[config.mk]
export PLATFORM = asap7
export DESIGN_NAME = instruction_fetch_unit
export DESIGN_NICKNAME = d
export VERILOG_FILES = /design/src/rtl/fetch_pkg.sv /design/src/rtl/instruction_fetch_unit.sv
export SDC_FILE = /design/constraint.sdc
export NUM_CORES = 1
export LEC_CHECK = 0
export ABC_AREA = 1
export BUFFER_PORTS_ARGS = -buffer_cell BUFx4_ASAP7_75t_R
export CAP_MARGIN = 40
export CORE_AREA = 1 1 8.9 9.1
export CORNER = TC
export CTS_CLUSTER_DIAMETER = 8
export DETAILED_ROUTE_END_ITERATION = 7
export DIE_AREA = 0 0 9.9 10.1
export PLACE_DENSITY = 0.87
export REMOVE_ABC_BUFFERS = 1
export SETUP_SLACK_MARGIN = 15.0
export SYNTH_ARGS = -nofsm -noshare
export SYNTH_HDL_FRONTEND = slang
export SYNTH_SLANG_ARGS = --single-unit
[constraint.sdc]
# times in ps, capacitances in fF
create_clock -name clka -period 260 [get_ports clka]
set_clock_uncertainty 20 [all_clocks]
set_input_delay 52 -clock clka [delete_from_list [all_inputs] [get_ports clka]]
set_output_delay 52 -clock clka [all_outputs]
set_load 1 [all_outputs]
[src/rtl/fetch_pkg.sv]
// Shared fetch/decode constants: ROM geometry, the halt opcode and the fetch state encoding.
// Decode imports the same package so both stages agree on HALT_OP.
package fetch_pkg;

    localparam int ADDR_W = 11;
    localparam int DATA_W = 32;

    localparam logic [5:0] HALT_OP = 6'b111111;

    typedef enum logic [1:0] {
        BOOT   = 2'd0,
        RUN    = 2'd1,
        HALTED = 2'd2
    } fetch_state_t;

    function automatic logic is_halt(input logic [DATA_W-1:0] word);
        return word[31:26] == HALT_OP;
    endfunction

endpackage

[src/rtl/instruction_fetch_unit.sv]
// Instruction fetch: owns the PC, drives the one-cycle-latency ROM and presents
// each fetched word with its address to decode, with stall, redirect and halt.
module instruction_fetch_unit
    import fetch_pkg::*;
#(
    parameter logic [ADDR_W-1:0] RESET_PC = '0
) (
    input  logic              clka,
    input  logic              rst,
    input  logic              stall,
    input  logic              redirect,
    input  logic [ADDR_W-1:0] redirect_addr,
    output logic [ADDR_W-1:0] imem_addr,
    input  logic [DATA_W-1:0] imem_dout,
    output logic [DATA_W-1:0] instr,
    output logic [ADDR_W-1:0] instr_pc,
    output logic              instr_valid,
    output logic              halted
);

    localparam logic [ADDR_W-1:0] PC_STEP = 1;

    fetch_state_t      state;
    fetch_state_t      next_state;
    logic [ADDR_W-1:0] pc;
    logic [ADDR_W-1:0] rd_pc;
    logic              rd_valid;
    logic              accept;
    logic              take_halt;

    // NOTE: reset is asynchronous, so it sits in the sensitivity list and wins over the clock.
    always_ff @(posedge clka or posedge rst) begin
        if (rst) begin
            state <= BOOT;
        end else begin
            state <= next_state;
        end
    end

    // Redirect overrides everything, including a halt accepted in the same cycle.
    always_comb begin
        // NOTE: default first so every path assigns next_state and no latch is inferred.
        next_state = state;
        if (redirect) begin
            next_state = RUN;
        end else begin
            unique case (state)
                BOOT:    next_state = RUN;
                RUN:     next_state = take_halt ? HALTED : RUN;
                HALTED:  next_state = HALTED;
                default: next_state = BOOT;
            endcase
        end
    end

    // While stalled the ROM re-reads rd_pc, so imem_dout stays put without a hold register.
    always_comb begin
        instr_valid = rd_valid && (state == RUN);
        halted      = (state == HALTED);
        accept      = instr_valid && !stall;
        take_halt   = accept && is_halt(imem_dout);
        imem_addr   = (stall && state == RUN) ? rd_pc : pc;
    end

    assign instr    = imem_dout;
    assign instr_pc = rd_pc;

    always_ff @(posedge clka or posedge rst) begin
        if (rst) begin
            pc       <= RESET_PC;
            rd_pc    <= RESET_PC;
            rd_valid <= 1'b0;
        end else if (redirect) begin
            // NOTE: non-blocking assignments so every register samples pre-edge values.
            pc       <= redirect_addr;
            rd_valid <= 1'b0;
        end else begin
            unique case (state)
                BOOT: begin
                    rd_pc    <= pc;
                    pc       <= pc + PC_STEP;
                    rd_valid <= 1'b1;
                end
                RUN: begin
                    if (!stall) begin
                        rd_pc    <= pc;
                        pc       <= pc + PC_STEP;
                        rd_valid <= !take_halt;
                    end
                end
                default: begin
                end
            endcase
        end
    end

endmodule

==> metrics.csv <==
stage,metric,value,unit
run_status,status,"complete, but fails checks",
run_status,failing checks,negative setup slack,
worst_setup_path,crit end category,output port,
pwr,Seq pwr share,0.385,
placed_design,Port Buf Inserts,50,
worst_setup_path,r2r startpoint,state[1]$_DFF_PP0_,
synth,asr flop ratio synth,1.00,
floorplan,die height,10.1,um
floorplan,die area,100,um2
finish,fillers,331,
floorplan,core area,61.3,um2
synth,Synth area leaders,"DFFASRHQNx1 (37%), NOR2x1 (10%), BUFx2 (10%), OAI21x1 (5.9%), AO21x1 (5.1%)",
detailed_routing,DRC viols,0,
detailed_routing,WL/cell,1.69,um
pwr,P_int,194,uW
floorplan,Starting Density,0.417,
finish,nets,334,
synth,"count leader, synth",BUFx2,
clock_network,CTS tree,built,
synth,"top cells by count, synth","BUFx2 (35), INVx1 (30), NOR2x1 (30)",
clock_network,CTS root buf,BUFx2,
clock_network,clk buf depth,2,
pwr,Leak Pwr,28.0,nW
timing,Rel. slew slack,0.756,
grt,first-pass GRT wire length,907,um
worst_setup_path,CP max stage cell,DFFASRHQNx1,
floorplan,Die Wd,9.90,um
detailed_routing,routed wire length,583,um
clock_network,CTS H-Tree Depth,1,
detailed_routing,routed wl M3,258,um
grt,largest net degree at the start of global routing,26,
synth,post-synthesis compound-gate area fraction,0.231,
synth,Yosys cell types,27,
pwr,Peak supply drop,2.37,mV
worst_setup_path,CP startpoint kind,register,
placed_design,gpl congestion,0.565,
pwr,Total Power,306,uW
finish,# diodes,0,
synth,#FFs+latches synth,25,
floorplan,Std-Cell Rows,29,
synth,cell taking the most area after synthesis,DFFASRHQNx1,
synth,top cell type's share of synthesized area,0.371,
flow_run,Max-cap violations,0,
detailed_routing,routed length on M4,73,um
detailed_routing,M2 WL,203,um
min_path,type of the worst min-delay path,primary input to asynchronous set/reset pin,
worst_setup_path,CP arrival,255,ps
timing,Fin. Hold Viols,0,
timing,Fmax,3.06,GHz
worst_setup_path,Worst Path Required,188,ps
timing,unrepaired setup endpoints after global routing,yes,
worst_setup_path,critical-path cell list,INVx3 > OR3x1 > BUFx6f > NOR2x1 > AO21x1 > BUFx4f,
synth,Synth Warn #,1,
worst_setup_path,max incr delay on CP,74,ps
grt,total gr overflow,0,
worst_setup_path,cell family with most CP delay,flip-flops,
detailed_routing,Vias,1972,
synth,Post-Syn Area,25.6,um2
timing,Worst Tran Pin Value,78.2,ps
pwr,Sw Pwr,111,uW
synth,sequential area share after synthesis,0.371,
timing,Tmin final,327,ps
worst_setup_path,critical path class,register to output port,
timing,Worst Hold Margin,8.64,ps
synth,prevailing post-synth register cell,DFFASRHQNx1,
finish,share of cells above drive strength 1,0.458,
detailed_routing,vias per std cell,5.73,
worst_setup_path,Worst Path Buf+Inv,3,
detailed_routing,initial drt markers,35,
clock_network,TritonCTS buffer count,3,
placed_design,HPWL after DPL,461,um
synth,Synth Instances,208,
detailed_routing,TritonRoute pass-1 iters,2,
timing,period utilisation layout,1.26,
synth,Simple-Gate Fraction of Synth Area,0.205,
clock_network,Worst-path clk slew,48,ps
timing,Max Transition Viols Final,0,
clock_network,TritonCTS Sinks,25,
detailed_routing,Antenna Nets Post-Route,0,
clock_network,Clock Latency Late Sink,53,ps
synth,post-synthesis xor/xnor area fraction,0.0125,
grt,vias in the first global route,1973,
synth,largest family of logic cells by synthesized area,compound AO/OA/AOI/OAI gates,
pwr,combinational share of power,0.447,
synth,"Avg Cell Area, Syn",0.123,um2
pwr,Power Dens Cells,8630,nW/um2
worst_setup_path,Worst Path Max Fanout,7,
pwr,switching share of power,0.364,
grt,Total GRT Usage,0.0713,
synth,post-synthesis adder-cell area fraction,0,
floorplan,top-level I/O count,103,
worst_setup_path,CP startpoint,state[1]$_DFF_PP0_,
finish,P&R area growth vs syn,38.5,%
pwr,clock group share of total power,0.168,
timing,Final WS setup,-66.8,ps
timing,# setup viols final,32,
## power by group through the flow
| stage | logic, mW | registers, mW | clock network (mW) |
|---|---|---|---|
| 2_1_floorplan | 0.0658 | 0.120 | 0 |
| 3_3_place_gp | 0.120 | 0.120 | 0 |
| 3_5_place_dp | 0.121 | 0.121 | 0 |
| 4_1_cts | 0.131 | 0.117 | 0.0527 |
| 5_1_grt | 0.143 | 0.119 | 0.0556 |
| 6_report | 0.137 | 0.118 | 0.0513 |
## sequential cells by signal, summed over array words and instances (netlist names)
name,cells
instr_pc,11
pc,11
rd_valid,1
state,2
## worst register-to-register path, delay by kind of cell (launching register included)
family          cells  stage delay, ps
compound gates      2              51
buf+inv             4              69
flops               1              76
simple gates        2              48
## cells by family (layout without fill, tap and decap cells)
| logic type | after synthesis | count (layout) |
|---|---|---|
| and+or+nand+nor | 55 | 55 |
| DFF | 25 | 25 |
| AOI/OAI and AO/OA | 54 | 54 |
| buffers and inverters | 71 | 125 |
| other | 1 | 25 |
| xor gates and xnor gates | 2 | 2 |
## area by class of cell
type	instances	area, um2	share of cell area
Sequential cell	25	9.48	0.267
Tie cell	25	1.09	0.0309
Multi-Input combinational cell	111	12.0	0.339
Clock buffer	3	0.219	0.00617
Tap cell	58	1.69	0.0477
Timing Repair Buffer	88	9.30	0.263
Clock inverter	1	0.0875	0.00247
Inverter	33	1.56	0.0440
## placed cells by master (no fill, tap or decap), types with 4 or more instances in the layout
cell type / netlist / routed
OA21x2: 5 / 5
NOR2x2: 4 / 11
AO21x2: 8 / 8
BUFx4: 0 / 29
AO21x1: 15 / 15
AOI21x1: 5 / 5
AND2x2: 4 / 4
TIEHIx1: 1 / 25
BUFx4f: 0 / 19
BUFx6f: 1 / 13
INVx1: 30 / 29
BUFx3: 1 / 18
AOI22x1: 7 / 7
NOR2x1: 30 / 23
DFFASRHQNx1: 25 / 25
NAND2x1: 9 / 7
NAND2x2: 2 / 4
BUFx2: 35 / 12
OAI21x1: 13 / 13
## routing by layer
layer | global-route usage | part of all wire | vias up
M1 | - | - | 751
M2 | 0.141 | 0.35 | 1019
M3 | 0.137 | 0.44 | 113
M4 | 0.0397 | 0.13 | 55
M5 | 0.0181 | 0.050 | 32
M6 | 0.0240 | 0.031 | 2
M7 | 0 | 0 | -
## path summary, 6_finish.rpt
check                           cells past startpoint  slack, ps                       to
worst max-delay path                                6        -67             imem_addr[9]
worst min-delay path                                3          9        pc[5]$_DFFE_PP0P_
worst max register to register                      8        -16        pc[1]$_DFFE_PP0P_
worst min register to register                      2         49     rd_valid$_DFFE_PP0P_
max in group asynchronous                           3        183  instr_pc[0]$_DFFE_PP0P_
min in group clka                                   3         11       state[0]$_DFF_PP0_
## per-stage QoR
step	area (um2)	setup WS, ps	utilization	std cells	TNS (ps)
2_1_floorplan	23.6	-31.3	-	194	-482
3_3_place_gp	32.4	-13.7	0.528	322	-118
3_5_place_dp	32.4	-15.3	0.528	322	-135
4_1_cts	34.3	-69.5	0.560	337	-782
5_1_grt	35.4	-75.5	0.578	344	-1232
6_report	35.4	-66.8	0.578	344	-969
## repair_timing
action | in CTS | in global routing
endpoints found under the setup margin | 34 | 46
setup buffers | 3 | 5
pin swaps | 7 | 7
hold endpoints to repair | 7 | 2
gates resized for setup | 30 | 17
cloned | 1 | 0
hold buffers | 7 | 2
Power figures use the tool's default switching activity.
